This run uses the ASAP7 PDK with modified .lib files. The gates' delay, capacitance and power values were changed, so the results differ from those of the original ASAP7. The other PDK files (.lef, .gds, wire RC) are unchanged.

--- config.mk ---
export PLATFORM = asap7
export DESIGN_NAME = weight_buffer_loader
export DESIGN_NICKNAME = d
export VERILOG_FILES = /design/src/rtl/weight_buffer_pkg.sv /design/src/rtl/wb_line_packer.sv /design/src/rtl/weight_buffer_loader.sv
export SDC_FILE = /design/constraint.sdc
export NUM_CORES = 2
export LEC_CHECK = 0
export BC_NLDM_LIB_FILES = /design/modified/asap7sc7p5t_AO_RVT_FF_nldm_211120.lib /design/modified/asap7sc7p5t_INVBUF_RVT_FF_nldm_220122.lib /design/modified/asap7sc7p5t_OA_RVT_FF_nldm_211120.lib /design/modified/asap7sc7p5t_SIMPLE_RVT_FF_nldm_211120.lib /design/modified/asap7sc7p5t_SEQ_RVT_FF_nldm_220123.lib
export BUFFER_PORTS_ARGS = -buffer_cell BUFx2_ASAP7_75t_R
export CORE_MARGIN = 2
export CORE_UTILIZATION = 30
export CORNER = BC
export CTS_BUF_LIST = BUFx8_ASAP7_75t_R
export CTS_CLUSTER_DIAMETER = 40
export DETAILED_ROUTE_END_ITERATION = 8
export GPL_ROUTABILITY_DRIVEN = 0
export PLACE_DENSITY = 0.56
export REMOVE_ABC_BUFFERS = 1
export SYNTH_ARGS = -nofsm -noshare
export SYNTH_HDL_FRONTEND = slang
export SYNTH_SLANG_ARGS = --single-unit
--- constraint.sdc ---
# times in ps, capacitances in fF
create_clock -name clk -period 520 [get_ports clk]
set_input_delay 104 -clock clk [delete_from_list [all_inputs] [get_ports clk]]
set_output_delay 104 -clock clk [all_outputs]
set_load 10 [all_outputs]
--- src/rtl/weight_buffer_pkg.sv ---
// Shared definitions for the weight buffer loader and the matching buffer reader.
// Holds the derived geometry helpers (total words, line count, address and data
// port widths) and the loader FSM state encoding.
package weight_buffer_pkg;

  // Loader sequencing: wait for start, stream words, issue the last line, pulse done.
  typedef enum logic [1:0] {
    IDLE  = 2'd0,
    LOAD  = 2'd1,
    FLUSH = 2'd2,
    DONE  = 2'd3
  } state_e;

  // Number of weight words in a featureLen x featureLen matrix.
  function automatic int total_words(input int feature_len);
    return feature_len * feature_len;
  endfunction

  // Buffer lines needed, rounding up so a partial final line still gets a row.
  function automatic int rows(input int feature_len, input int psys);
    return (total_words(feature_len) + psys - 1) / psys;
  endfunction

  // Line address width; kept at least one bit so a single-line buffer still has a port.
  function automatic int address_width(input int feature_len, input int psys);
    int r;
    r = rows(feature_len, psys);
    return (r > 1) ? $clog2(r) : 1;
  endfunction

  // Width of one packed buffer line.
  function automatic int dataport_width(input int data_width, input int psys);
    return data_width * psys;
  endfunction

  // Width of the lane index inside a line.
  function automatic int lane_width(input int psys);
    return (psys > 1) ? $clog2(psys) : 1;
  endfunction

endpackage

--- src/rtl/wb_line_packer.sv ---
// Line packer for the weight buffer loader.
// Collects stream words into one buffer line, one lane per word.
// Ports:
//   clk, rst : clock and asynchronous active-low reset
//   insert   : write data into lane 'lane' this cycle
//   lane     : destination lane of the incoming word
//   data     : incoming word
//   clear    : empty the line register at the next edge (takes priority over insert)
//   line     : current line contents with this cycle's word already merged in
module wb_line_packer
  import weight_buffer_pkg::*;
#(
  parameter int dataWidth = 32,
  parameter int psys      = 24,
  localparam int laneWidth = lane_width(psys),
  localparam int lineWidth = dataport_width(dataWidth, psys)
) (
  input  logic                 clk,
  input  logic                 rst,
  input  logic                 insert,
  input  logic [laneWidth-1:0] lane,
  input  logic [dataWidth-1:0] data,
  input  logic                 clear,
  output logic [lineWidth-1:0] line
);

  logic [lineWidth-1:0] pack_q;

  // The merged view lets the loader capture a completed line on the same edge that
  // accepts its last word, which is what gives the one-cycle write latency.
  always_comb begin
    line = pack_q;
    for (int k = 0; k < psys; k++) begin
      if (insert && (lane == laneWidth'(k))) begin
        line[k*dataWidth +: dataWidth] = data;
      end
    end
  end

  // Clearing after every completed line keeps lanes that a partial final line
  // never touches at zero, so no separate masking is needed.
  always_ff @(posedge clk or negedge rst) begin
    if (!rst) begin
      pack_q <= '0;
    end else if (clear) begin
      pack_q <= '0;
    end else begin
      pack_q <= line;
    end
  end

endmodule

--- src/rtl/weight_buffer_loader.sv ---
// Weight buffer loader.
// Packs a word-serial weight stream into psys-word lines and writes them to the
// weight buffer at addresses 0..ROWS-1, then pulses done once the whole
// featureLen x featureLen matrix is stored.
// Ports:
//   clk, rst        : clock and asynchronous active-low reset
//   start, abort    : begin a load (IDLE only) / cancel a load in progress
//   s_valid, s_data : incoming weight stream; s_ready marks acceptance
//   wb_wren         : one-cycle buffer write strobe
//   wb_addr, wb_din : line address and packed line, held between writes
//   busy, done      : load in progress / one-cycle completion pulse
module weight_buffer_loader
  import weight_buffer_pkg::*;
#(
  parameter int dataWidth  = 32,
  parameter int featureLen = 256,
  parameter int psys       = 24,
  localparam int TOTAL_WORDS   = total_words(featureLen),
  localparam int ROWS          = rows(featureLen, psys),
  localparam int addressWidth  = address_width(featureLen, psys),
  localparam int dataportWidth = dataport_width(dataWidth, psys)
) (
  input  logic                     clk,
  input  logic                     rst,
  input  logic                     start,
  input  logic                     abort,
  input  logic                     s_valid,
  input  logic [dataWidth-1:0]     s_data,
  output logic                     s_ready,
  output logic                     wb_wren,
  output logic [addressWidth-1:0]  wb_addr,
  output logic [dataportWidth-1:0] wb_din,
  output logic                     busy,
  output logic                     done
);

  localparam int LANE_W = lane_width(psys);
  localparam int CNT_W  = $clog2(TOTAL_WORDS + 1);

  state_e                   state_q, state_d;
  logic [LANE_W-1:0]        lane_q;
  logic [addressWidth-1:0]  row_q;
  logic [CNT_W-1:0]         words_q;
  logic [dataportWidth-1:0] line_next;
  logic                     accept, last_word, line_done, restart, pack_clear;

  // An abort in the same cycle as a beat drops the beat, so nothing from that
  // cycle can reach the write port.
  assign accept     = s_valid && (state_q == LOAD) && !abort;
  assign last_word  = (words_q == CNT_W'(TOTAL_WORDS - 1));
  assign line_done  = accept && ((lane_q == LANE_W'(psys - 1)) || last_word);
  assign restart    = (state_q == IDLE) && start && !abort;
  assign pack_clear = line_done || restart || abort;

  // All status outputs decode straight from the state register.
  assign s_ready = (state_q == LOAD);
  assign busy    = (state_q == LOAD) || (state_q == FLUSH);
  assign done    = (state_q == DONE);

  wb_line_packer #(
    .dataWidth (dataWidth),
    .psys      (psys)
  ) u_packer (
    .clk    (clk),
    .rst    (rst),
    .insert (accept),
    .lane   (lane_q),
    .data   (s_data),
    .clear  (pack_clear),
    .line   (line_next)
  );

  // State register.
  always_ff @(posedge clk or negedge rst) begin
    if (!rst) begin
      state_q <= IDLE;
    end else begin
      state_q <= state_d;
    end
  end

  // FLUSH lasts exactly the cycle the final line write is on the port, so DONE
  // follows it and busy drops as done rises.
  always_comb begin
    state_d = state_q;
    unique case (state_q)
      IDLE:    if (start && !abort) state_d = LOAD;
      LOAD: begin
        if (abort) begin
          state_d = IDLE;
        end else if (line_done && last_word) begin
          state_d = FLUSH;
        end
      end
      FLUSH: begin
        if (abort) begin
          state_d = IDLE;
        end else if (wb_wren) begin
          state_d = DONE;
        end
      end
      DONE:    state_d = IDLE;
      default: state_d = IDLE;
    endcase
  end

  // Lane, row and word counters. Row stops at the last line so the address
  // never wraps even though the final line completes without a full lane count.
  always_ff @(posedge clk or negedge rst) begin
    if (!rst) begin
      lane_q  <= '0;
      row_q   <= '0;
      words_q <= '0;
    end else if (restart || abort) begin
      lane_q  <= '0;
      row_q   <= '0;
      words_q <= '0;
    end else if (accept) begin
      words_q <= words_q + CNT_W'(1);
      if (line_done) begin
        lane_q <= '0;
        if (row_q != addressWidth'(ROWS - 1)) begin
          row_q <= row_q + addressWidth'(1);
        end
      end else begin
        lane_q <= lane_q + LANE_W'(1);
      end
    end
  end

  // Write port registers: strobe for one cycle after a line completes, and
  // hold address and data otherwise so the buffer side sees stable values.
  always_ff @(posedge clk or negedge rst) begin
    if (!rst) begin
      wb_wren <= 1'b0;
      wb_addr <= '0;
      wb_din  <= '0;
    end else begin
      wb_wren <= line_done;
      if (line_done) begin
        wb_addr <= row_q;
        wb_din  <= line_next;
      end
    end
  end

endmodule

--- asap7_excerpts/config.mk ---
# From asap7/config.mk (excerpt)
# The design's config.mk overrides what is set with ?=.
export DONT_USE_CELLS          = *x1p*_ASAP7* *xp*_ASAP7*
export DONT_USE_CELLS          += SDF* ICG*
export MIN_ROUTING_LAYER       ?= M2
export MIN_CLK_ROUTING_LAYER   ?= M4
export MAX_ROUTING_LAYER       ?= M7
--- asap7_excerpts/tech.lef ---
# From asap7/lef/asap7_tech_1x_201209.lef (excerpt)
LAYER M2
  TYPE ROUTING ;
  DIRECTION HORIZONTAL ;
  WIDTH 0.018 ;
  PITCH 0.045 0.036 ;
END M2
LAYER M3
  TYPE ROUTING ;
  DIRECTION VERTICAL ;
  PITCH 0.036 ;
  WIDTH 0.018 ;
END M3
LAYER M4
  TYPE ROUTING ;
  DIRECTION HORIZONTAL ;
  PITCH 0.048 ;
  WIDTH 0.024 ;
END M4
LAYER M5
  TYPE ROUTING ;
  DIRECTION VERTICAL ;
  PITCH 0.048 ;
  WIDTH 0.024 ;
END M5
LAYER M6
  TYPE ROUTING ;
  DIRECTION HORIZONTAL ;
  PITCH 0.064 ;
  WIDTH 0.032 ;
END M6
LAYER M7
  TYPE ROUTING ;
  DIRECTION VERTICAL ;
  PITCH 0.064 ;
  WIDTH 0.032 ;
  TYPE ROUTING ;
  DIRECTION VERTICAL ;
END M7
# From asap7/lef/asap7sc7p5t_28_R_1x_220121a.lef (excerpt)
SITE asap7sc7p5t
  CLASS CORE ;
  SIZE 0.054 BY 0.270 ;
END asap7sc7p5t
--- asap7_excerpts/setRC.tcl ---
# From asap7/setRC.tcl (excerpt)
# Resistance in kohm and capacitance in fF, per um of wire. Final timing uses extracted values instead.
set_layer_rc -layer M2 -resistance 4.62311E-02 -capacitance 1.84542E-01
set_layer_rc -layer M3 -resistance 3.63251E-02 -capacitance 1.53955E-01
set_layer_rc -layer M4 -resistance 2.03083E-02 -capacitance 1.89434E-01
set_layer_rc -layer M5 -resistance 1.93005E-02 -capacitance 1.71593E-01
set_layer_rc -layer M6 -resistance 1.18619E-02 -capacitance 1.76146E-01
set_layer_rc -layer M7 -resistance 1.25311E-02 -capacitance 1.47030E-01
set_wire_rc -signal -resistance 3.23151E-02 -capacitance 1.73323E-01
set_wire_rc -clock -resistance 5.13971E-02 -capacitance 1.44549E-01
--- asap7_excerpts/modified/cells.lib ---
/* modified .lib: these are not the original PDK's values */
/* An excerpt, not the whole library; the values are the modified ones that the flow read. It holds,
   for a selection of cell families, the type with the most total area after synthesis. It also
   covers part of the worst setup path after synthesis. Some of that path's arcs have their delay
   table, with only the index points near the path's slews and loads. The other tables are samples,
   cut to their first index points. All files have the units and conditions of the first. Everything
   else is left out. */
/* /design/modified/asap7sc7p5t_AO_RVT_FF_nldm_211120.lib (modified) */
library (asap7sc7p5t_AO_RVT_FF_nldm_211120) {
  delay_model : table_lookup;
  capacitive_load_unit (1,ff);
  leakage_power_unit : "1pW";
  time_unit : "1ps";
  voltage_unit : "1V";
  nom_voltage : 0.77;
  lu_table_template (delay_template_7x7_x1) {
    variable_1 : input_net_transition;
    variable_2 : total_output_net_capacitance;
  }
  cell (AO21x1_ASAP7_75t_R) {
    area : 0.08748;
    leakage_power () {
      value : 148.447;
    }
    pin (Y) {
      direction : output;
      function : "(A1 * A2) + (B)";
    }
    pin (A1) {
      direction : input;
      capacitance : 0.620008;
    }
    pin (A2) {
      direction : input;
      capacitance : 0.634173;
    }
    pin (B) {
      direction : input;
      capacitance : 0.634463;
    }
  }
  cell (AOI21x1_ASAP7_75t_R) {
    area : 0.11664;
    pin (Y) {
      direction : output;
      function : "(!A1 * !B) + (!A2 * !B)";
      timing () {
        related_pin : "A2";
        timing_sense : negative_unate;
        timing_type : combinational;
        cell_rise (delay_template_7x7_x1) {
          index_1 ("20, 40, 80");
          index_2 ("0.72, 1.44");
          values ( \
            "7.72668, 9.31852", \
            "9.62644, 11.5549", \
            "12.4117, 14.8525" \
          );
        }
      }
    }
    pin (A1) {
      direction : input;
      capacitance : 1.23979;
    }
    pin (A2) {
      direction : input;
      capacitance : 1.08977;
    }
    pin (B) {
      direction : input;
      capacitance : 1.24162;
    }
  }
}
/* /design/modified/asap7sc7p5t_INVBUF_RVT_FF_nldm_220122.lib (modified) */
library (asap7sc7p5t_INVBUF_RVT_FF_nldm_211120) {
  lu_table_template (delay_template_7x7_x1) {
    variable_1 : input_net_transition;
    variable_2 : total_output_net_capacitance;
  }
  cell (BUFx2_ASAP7_75t_R) {
    area : 0.0729;
    leakage_power () {
      value : 208.749;
    }
    pin (Y) {
      direction : output;
      function : "A";
      timing () {
        related_pin : "A";
        timing_sense : positive_unate;
        timing_type : combinational;
        cell_fall (delay_template_7x7_x1) {
          index_1 ("10, 20, 40, 80");
          index_2 ("2.88, 5.76, 11.52, 23.04");
          values ( \
            "19.1421, 23.3447, 31.048, 46.0037", \
            "22.6211, 26.8268, 34.4833, 49.4307", \
            "28.0423, 32.3914, 40.1484, 55.1149", \
            "35.5954, 40.0642, 48.036, 62.9629" \
          );
        }
      }
    }
    pin (A) {
      direction : input;
      capacitance : 0.611665;
    }
  }
  cell (INVx1_ASAP7_75t_R) {
    area : 0.04374;
    leakage_power () {
      value : 58.0568;
    }
    pin (Y) {
      direction : output;
      function : "!A";
      timing () {
        related_pin : "A";
        timing_sense : negative_unate;
        timing_type : combinational;
        cell_fall (delay_template_7x7_x1) {
          index_1 ("5, 10, 20");
          index_2 ("1.44, 2.88");
          values ( \
            "5.54955, 8.46453", \
            "6.90494, 9.89164", \
            "8.83937, 12.4922" \
          );
        }
      }
    }
    pin (A) {
      direction : input;
      capacitance : 0.690553;
    }
  }
}
/* /design/modified/asap7sc7p5t_OA_RVT_FF_nldm_211120.lib (modified) */
library (asap7sc7p5t_OA_RVT_FF_nldm_211120) {
  lu_table_template (delay_template_7x7_x1) {
    variable_1 : input_net_transition;
    variable_2 : total_output_net_capacitance;
  }
  cell (OA21x2_ASAP7_75t_R) {
    area : 0.10206;
    leakage_power () {
      value : 303.086;
    }
    pin (Y) {
      direction : output;
      function : "(A1 * B) + (A2 * B)";
      timing () {
        related_pin : "A1";
        timing_sense : positive_unate;
        timing_type : combinational;
        cell_rise (delay_template_7x7_x1) {
          index_1 ("5, 10, 20");
          index_2 ("1.44, 2.88");
          values ( \
            "17.8315, 20.7166", \
            "19.4977, 22.3835", \
            "22.6922, 25.5483" \
          );
        }
      }
    }
    pin (A1) {
      direction : input;
      capacitance : 0.525603;
    }
    pin (A2) {
      direction : input;
      capacitance : 0.551216;
    }
    pin (B) {
      direction : input;
      capacitance : 0.540873;
    }
  }
}
/* /design/modified/asap7sc7p5t_SIMPLE_RVT_FF_nldm_211120.lib (modified) */
library (asap7sc7p5t_SIMPLE_RVT_FF_nldm_250407) {
  lu_table_template (delay_template_7x7) {
    variable_1 : input_net_transition;
    variable_2 : total_output_net_capacitance;
  }
  power_lut_template (power_template_7x7) {
    variable_1 : input_transition_time;
    variable_2 : total_output_net_capacitance;
  }
  cell (AND2x2_ASAP7_75t_R) {
    area : 0.08748;
    cell_leakage_power : 148.051;
    leakage_power () {
      value : 148.051;
    }
    pin (Y) {
      direction : output;
      function : "(A * B)";
      timing () {
        related_pin : "B";
        timing_sense : positive_unate;
        timing_type : combinational;
        cell_rise (delay_template_7x7) {
          index_1 ("10, 20, 40");
          index_2 ("1.44, 2.88, 5.76");
          values ( \
            "13.9264, 16.1019, 19.8703", \
            "16.2464, 18.4207, 22.2069", \
            "19.314, 21.5322, 25.3625" \
          );
        }
      }
      internal_power () {
        related_pin : "B";
        rise_power (power_template_7x7) {
          index_1 ("5, 10");
          index_2 ("1.44, 2.88");
          values ( \
            "0.750716, 0.775785", \
            "0.739365, 0.761277" \
          );
        }
      }
    }
    pin (A) {
      direction : input;
      capacitance : 0.52594;
    }
    pin (B) {
      direction : input;
      capacitance : 0.53662;
    }
  }
  cell (NAND2x1_ASAP7_75t_R) {
    area : 0.08748;
    cell_leakage_power : 124.139;
    leakage_power () {
      value : 124.139;
    }
    pin (Y) {
      direction : output;
      function : "(!A) + (!B)";
      timing () {
        related_pin : "A";
        timing_sense : negative_unate;
        timing_type : combinational;
        cell_rise (delay_template_7x7) {
          index_1 ("5, 10, 20");
          index_2 ("0.72, 1.44");
          values ( \
            "10.3916, 13.0746", \
            "12.5879, 15.287", \
            "16.4744, 19.6858" \
          );
        }
      }
    }
    pin (A) {
      direction : input;
      capacitance : 1.00345;
    }
    pin (B) {
      direction : input;
      capacitance : 1.00491;
    }
  }
  cell (NOR2x1_ASAP7_75t_R) {
    area : 0.08748;
    cell_leakage_power : 84.8649;
    leakage_power () {
      value : 84.8649;
    }
    pin (Y) {
      direction : output;
      function : "(!A * !B)";
      timing () {
        related_pin : "A";
        timing_sense : negative_unate;
        timing_type : combinational;
        cell_rise (delay_template_7x7) {
          index_1 ("5, 10, 20");
          index_2 ("0.72, 1.44");
          values ( \
            "8.3746, 10.7062", \
            "9.87886, 12.2849", \
            "11.8168, 14.6855" \
          );
        }
      }
    }
    pin (A) {
      direction : input;
      capacitance : 1.14391;
    }
    pin (B) {
      direction : input;
      capacitance : 1.1594;
    }
  }
  cell (OR3x1_ASAP7_75t_R) {
    area : 0.08748;
    pin (Y) {
      direction : output;
      function : "(A) + (B) + (C)";
      timing () {
        related_pin : "B";
        timing_sense : positive_unate;
        timing_type : combinational;
        cell_fall (delay_template_7x7) {
          index_1 ("10, 20, 40, 80");
          index_2 ("1.44, 2.88, 5.76, 11.52");
          values ( \
            "27.8558, 33.0446, 42.0682, 58.7592", \
            "30.5372, 35.7371, 44.7608, 61.4546", \
            "34.9253, 40.2955, 49.4825, 66.27", \
            "41.7435, 47.228, 56.5341, 73.5307" \
          );
        }
      }
    }
    pin (A) {
      direction : input;
      capacitance : 0.777897;
    }
    pin (B) {
      direction : input;
      capacitance : 0.729693;
    }
    pin (C) {
      direction : input;
      capacitance : 0.769059;
    }
  }
  cell (OR4x1_ASAP7_75t_R) {
    area : 0.10206;
    cell_leakage_power : 86.0455;
    leakage_power () {
      value : 86.0455;
    }
    pin (Y) {
      direction : output;
      function : "(A) + (B) + (C) + (D)";
      internal_power () {
        related_pin : "D";
        rise_power (power_template_7x7) {
          index_1 ("5, 10, 20");
          index_2 ("0.72, 1.44");
          values ( \
            "0.274813, 0.283761", \
            "0.272433, 0.281529", \
            "0.269393, 0.275762" \
          );
        }
      }
    }
    pin (A) {
      direction : input;
      capacitance : 0.781747;
    }
    pin (B) {
      direction : input;
      capacitance : 0.730238;
    }
    pin (C) {
      direction : input;
      capacitance : 0.728677;
    }
    pin (D) {
      direction : input;
      capacitance : 0.750227;
    }
  }
  cell (TIEHIx1_ASAP7_75t_R) {
    area : 0.04374;
    cell_leakage_power : 1.9459;
    leakage_power () {
      value : 1.9459;
    }
    pin (H) {
      direction : output;
      function : "1";
    }
  }
  cell (XOR2x2_ASAP7_75t_R) {
    area : 0.16038;
    cell_leakage_power : 375.374;
    leakage_power () {
      value : 375.374;
    }
    pin (Y) {
      direction : output;
      function : "(A * !B) + (!A * B)";
      timing () {
        related_pin : "A";
        timing_sense : non_unate;
        timing_type : combinational;
        cell_rise (delay_template_7x7) {
          index_1 ("5, 10");
          index_2 ("1.44, 2.88");
          values ( \
            "23.9403, 26.6197", \
            "25.461, 28.1447" \
          );
        }
      }
    }
    pin (A) {
      direction : input;
      capacitance : 0.975909;
    }
    pin (B) {
      direction : input;
      capacitance : 1.06011;
    }
  }
}
/* /design/modified/asap7sc7p5t_SEQ_RVT_FF_nldm_220123.lib (modified) */
library (asap7sc7p5t_SEQ_RVT_FF_nldm_220123) {
  lu_table_template (delay_template_7x7) {
    variable_1 : input_net_transition;
    variable_2 : total_output_net_capacitance;
  }
  power_lut_template (passive_power_template_7x1) {
    variable_1 : input_transition_time;
  }
  cell (DFFASRHQNx1_ASAP7_75t_R) {
    area : 0.37908;
    leakage_power () {
      value : 312.7;
    }
    pin (QN) {
      direction : output;
      function : "IQN";
      timing () {
        related_pin : "CLK";
        timing_sense : non_unate;
        timing_type : rising_edge;
        cell_rise (delay_template_7x7) {
          index_1 ("5, 10, 20");
          index_2 ("0.72, 1.44, 2.88");
          values ( \
            "28.0774, 30.7616, 35.1921", \
            "29.2288, 31.9208, 36.3534", \
            "31.2868, 33.979, 38.4112" \
          );
        }
      }
    }
    pin (CLK) {
      direction : input;
      capacitance : 0.518247;
      internal_power () {
        when : "(!D * !RESETN * !SETN * !QN)";
        rise_power (passive_power_template_7x1) {
          index_1 ("5, 10");
          values ( \
            "0.45492, 0.448338" \
          );
        }
      }
    }
    pin (D) {
      direction : input;
      capacitance : 0.642132;
    }
    pin (RESETN) {
      direction : input;
      capacitance : 0.826996;
    }
    pin (SETN) {
      direction : input;
      capacitance : 1.19939;
    }
    ff (IQN,IQNN) {
      clear : "!SETN";
      clocked_on : "CLK";
      next_state : "!D";
      preset : "!RESETN";
    }
  }
}
(results with the modified .lib)
# Use of the excerpt's cells after synthesis
# lib_cell n area_um2
set synth_cell_usage {}
lappend synth_cell_usage {DFFASRHQNx1 1585 600.842}
lappend synth_cell_usage {AND2x2 1489 130.258}
lappend synth_cell_usage {OR4x1 715 72.973}
lappend synth_cell_usage {OA21x2 693 70.728}
lappend synth_cell_usage {AO21x1 779 68.147}
lappend synth_cell_usage {INVx1 1541 67.403}
lappend synth_cell_usage {BUFx2 633 46.146}
lappend synth_cell_usage {AOI21x1 66 7.698}
lappend synth_cell_usage {NAND2x1 27 2.362}
lappend synth_cell_usage {NOR2x1 15 1.312}
lappend synth_cell_usage {OR3x1 14 1.225}
lappend synth_cell_usage {XOR2x2 5 0.802}
lappend synth_cell_usage {TIEHIx1 1 0.044}
lappend synth_cell_usage {{other types (15)} 260 27.760}
lappend synth_cell_usage {{all cells} 7823 1097.699}

# Worst setup path after synthesis, arc by arc
# No wires, ideal clock.
dict set report synth_launch {
  kind {input port to flip-flop}
  port_arrival_ps 104.0
}
# lib_cell arc edge_in_out in_slew_ps fanout output_load_fF cell_delay_ps
set synth_path_arcs {}
lappend synth_path_arcs {INVx1 {A to Y} {rise to fall} 0.0 4 2.59 6.5}
lappend synth_path_arcs {OR5x1 {D to Y} {fall to fall} 11.6 1 0.61 38.7}
lappend synth_path_arcs {BUFx2 {A to Y} {fall to fall} 13.1 8 4.89 23.2}
lappend synth_path_arcs {BUFx2 {A to Y} {fall to fall} 17.0 10 6.23 26.4}
lappend synth_path_arcs {OR3x1 {B to Y} {fall to fall} 20.6 5 4.01 39.4}
lappend synth_path_arcs {BUFx2 {A to Y} {fall to fall} 29.7 10 10.90 36.4}
lappend synth_path_arcs {AOI21x1 {A2 to Y} {fall to rise} 33.3 2 1.16 10.1}
lappend synth_path_arcs {AND2x2 {B to Y} {rise to rise} 12.0 1 0.64 13.2}
dict set report synth_path_end {
  t_arrival_ps 297.8
  t_required_ps 508.9
  slack_ps 211.1
}

(results with the modified .lib)
==> reports/summary.txt <==
Status -> finished, final reports clean
RSZ-0062 raised after global routing -> false
Worst-Margin Slew -> 296 ps
Critical path required time -> 618 ps
Setup Fix Bufs, Post-CTS -> 0
Worst R2R End -> wb_din[502]$_DFFE_PN0P_
Seq/Total Area, Yosys -> 54.7%
Count of final setup violators -> 0
Register area -> 601 um2
Core Box Area -> 3640 um2
Total GRT Usage -> 10.3%
Max Freq -> 2420 MHz
Setup TNS -> 0 ps
Vias per std cell -> 7.65
Reg-to-reg startpoint -> words_q[4]$_DFFE_PN0P_
Inst Count DP -> 10.5k
Total gr overflow -> 0
Leakage -> 1280 nW
ANT cells -> 0
Reg2Reg Setup Slack -> 107 ps
CP Max Fanout -> 101
Mapped Area -> 1100 um2
Post-Route WL -> 37300 um
DR pass1 iterations -> 4
Peak supply drop -> 2.51 mV
Yosys warnings -> 1
Die Area -> 4160 um2
Hold Path Class -> input port to async pin
Vias -> 82.6k
Reg2reg path depth -> 7
Die W -> 64.5 um
Initial Util -> 30.2%
Max-cap violations -> 0
Yosys cell types -> 28
Setup crit start kind -> register
Vias in the first global route -> 70.4k
WP data arrival -> 511 ps
Clk slew on worst S/H paths -> 14 ps
Initial DRC Count -> 2497
Share of cells above drive strength 1 -> 35.3%
Clk root buf -> BUFx8
Die H -> 64.5 um
Hpwl dp -> 24500 um
Area Overhead vs Synth -> 15.4%
Largest stage delay on the critical path -> 55 ps
Worst Setup SP -> words_q[4]$_DFFE_PN0P_
Number of fill cells -> 17.2k
Period utilization -> 79.5%
PortBufs -> 820
#FFs+latches synth -> 1585
Resize count post-CTS -> 0
Crit path to -> wb_din[502]$_DFFE_PN0P_
Deepest clock path buffer count -> 4
Clock latency on the worst-skew pair -> 111 ps
CP endpoint kind -> register
Final total power -> 0.00798 W
Power per cell area -> 6310 nW/um2
Area of the multi-input gates -> 379 um2
Clk sinks -> 1585
Total CTS buffers -> 185
Final core occ -> 34.8%
Drt wl/cell -> 3.46 um
Pin count of the biggest net entering global routing -> 123
Critical-path cell list -> OR4x1, OR2x2, BUFx3, NOR2x1, AO21x2, BUFx24, AO21x1
IO Count -> 821
Minimum clock period -> 413 ps
First-pass GRT wire length -> 51500 um
Final hold violations -> 0
Nets -> 10.0k
Slew HR -> 7.37%
Synthesized netlist cell count -> 7823
Post-route DRC violation count -> 0
Hold-fix buffers, CTS -> 0
Final Instance Count excl. Fillers -> 10.8k
CTS tree -> built
Clock Skews -> 8.02 ps
Setup CP Type -> register to register
Critical Path Slowest Stage Cell -> OR4x1
Avg Synthesized Cell Area -> 0.140 um2
Final Max Tran Viols -> 0
H-tree depth -> 4
# rows -> 223
Post-route ant nets -> 0
logic make-up after synthesis:
| logic type | synth area share, % |
|---|---|
| AND/OR/NAND/NOR | 20.4 |
| buffers and inverters | 10.8 |
| AO/OA/AOI/OAI | 13.9 |
| flip-flops | 54.7 |
| XOR/XNOR | 0.131 |
| other | 0.00398 |
cell type report:
cell class	count	area share [%]
clock buffers	225	3.11
clock inverters	96	0.394
inverters	1541	5.32
multi-input cells	4031	30.0
flip-flops and latches	1585	47.5
well taps	671	1.55
tie cells	1585	5.48
repair buffers	1059	6.74
cell usage after synthesis, drive strengths merged:
master     count  area share (%)
AND2        1489              12
AND3          92            0.73
AND4          44            0.41
AND5           6           0.064
AO21         779             6.2
AOI21         66            0.70
AOI211         1           0.016
BUF          665             4.6
DFFASRHQN   1585              55
INV         1541             6.1
NAND2         27            0.22
NOR2          15            0.12
NOR3           3           0.044
OA21         693             6.4
OA211         46            0.49
OA33           2           0.027
OAI21          5           0.053
OR2           16            0.13
OR3           15            0.12
OR4          715             6.6
OR5            8           0.085
TIEHI          1          0.0040
XNOR2          4           0.058
XOR2           5           0.073
per-layer routing:
layer | vias to the layer above | GRT usage (%) | routed length (um)
M7 | - | 0 | 0
M6 | 6 | 0 | 0
M5 | 6 | 1.95 | 1150
M4 | 876 | 3.79 | 4840
M3 | 6544 | 20.5 | 17600
M2 | 47694 | 24.4 | 13700
M1 | 27455 | - | -
how the worst min path moves through the flow:
stage	start	endpoint	slack, ps	cells after the start
finish	rst	u_packer.pack_q[676]$_DFF_PN0_	28	1
floorplan	u_packer.pack_q[736]$_DFF_PN0_	u_packer.pack_q[736]$_DFF_PN0_	33	2
detailed placement	u_packer.pack_q[760]$_DFF_PN0_	u_packer.pack_q[760]$_DFF_PN0_	34	2
CTS	rst	u_packer.pack_q[676]$_DFF_PN0_	1	1
global route	rst	u_packer.pack_q[676]$_DFF_PN0_	16	1
global placement	u_packer.pack_q[744]$_DFF_PN0_	u_packer.pack_q[744]$_DFF_PN0_	34	2
state kept, by name, indices dropped and copies added, names as in the netlist:
signal,flops
u_packer.pack_q,768
wb_din,768
words_q,17
row_q,12
wb_addr,12
lane_q,5
state_q,2
wb_wren,1
layout by cell type (no fill, tap or decap), types with 2 or more instances in the layout:
cell type and n:
BUFx3 166, OR5x2 2, NOR3x1 3, INVx2 12
TIEHIx1 1585, OAI21x1 5, NAND2x2 7, XOR2x2 5
AND4x1 44, AOI21x1 66, AO21x1 778, XNOR2x2 4
OR5x1 6, OR2x4 2, INVx3 6, OR3x1 14
INVx1 1612, BUFx2 819, OR2x2 14, OA211x2 46
AND5x1 6, OA33x2 2, OA21x2 693, BUFx8 226
OR4x1 715, NAND2x1 20, BUFx6f 72, AND2x2 1489
INVx5 3, AND3x1 91, DFFASRHQNx1 1585, INVx6 3
NOR2x1 14
per-stage QoR:
step / worst slack, ps / hold slack [ps] / cell area [um2]
4_1_cts: 124 / 1.29 / 1270
6_report: 107 / 27.8 / 1270
5_1_grt: 95.0 / 16.0 / 1270
3_5_place_dp: 100 / 33.8 / 1220
2_1_floorplan: -957 / 33.0 / 1120
3_3_place_gp: 95.8 / 33.9 / 1220
power breakdown:
group | switching [W] | internal, W | leakage, nW
Clock | 0.00178 | 0.00229 | 86.5
Combinational | 0.000443 | 0.0000768 | 932
Sequential | 0.00000518 | 0.00339 | 258
worst max-delay path, delay by kind of cell, from the launching register on:
kind	cells	cell delay [ps]
buffers and inverters	2	79
AO/OA/AOI/OAI	2	69
AND/OR/NAND/NOR	3	117
flip-flops	1	42
Note: power is estimated with default switching activity, not from simulation.
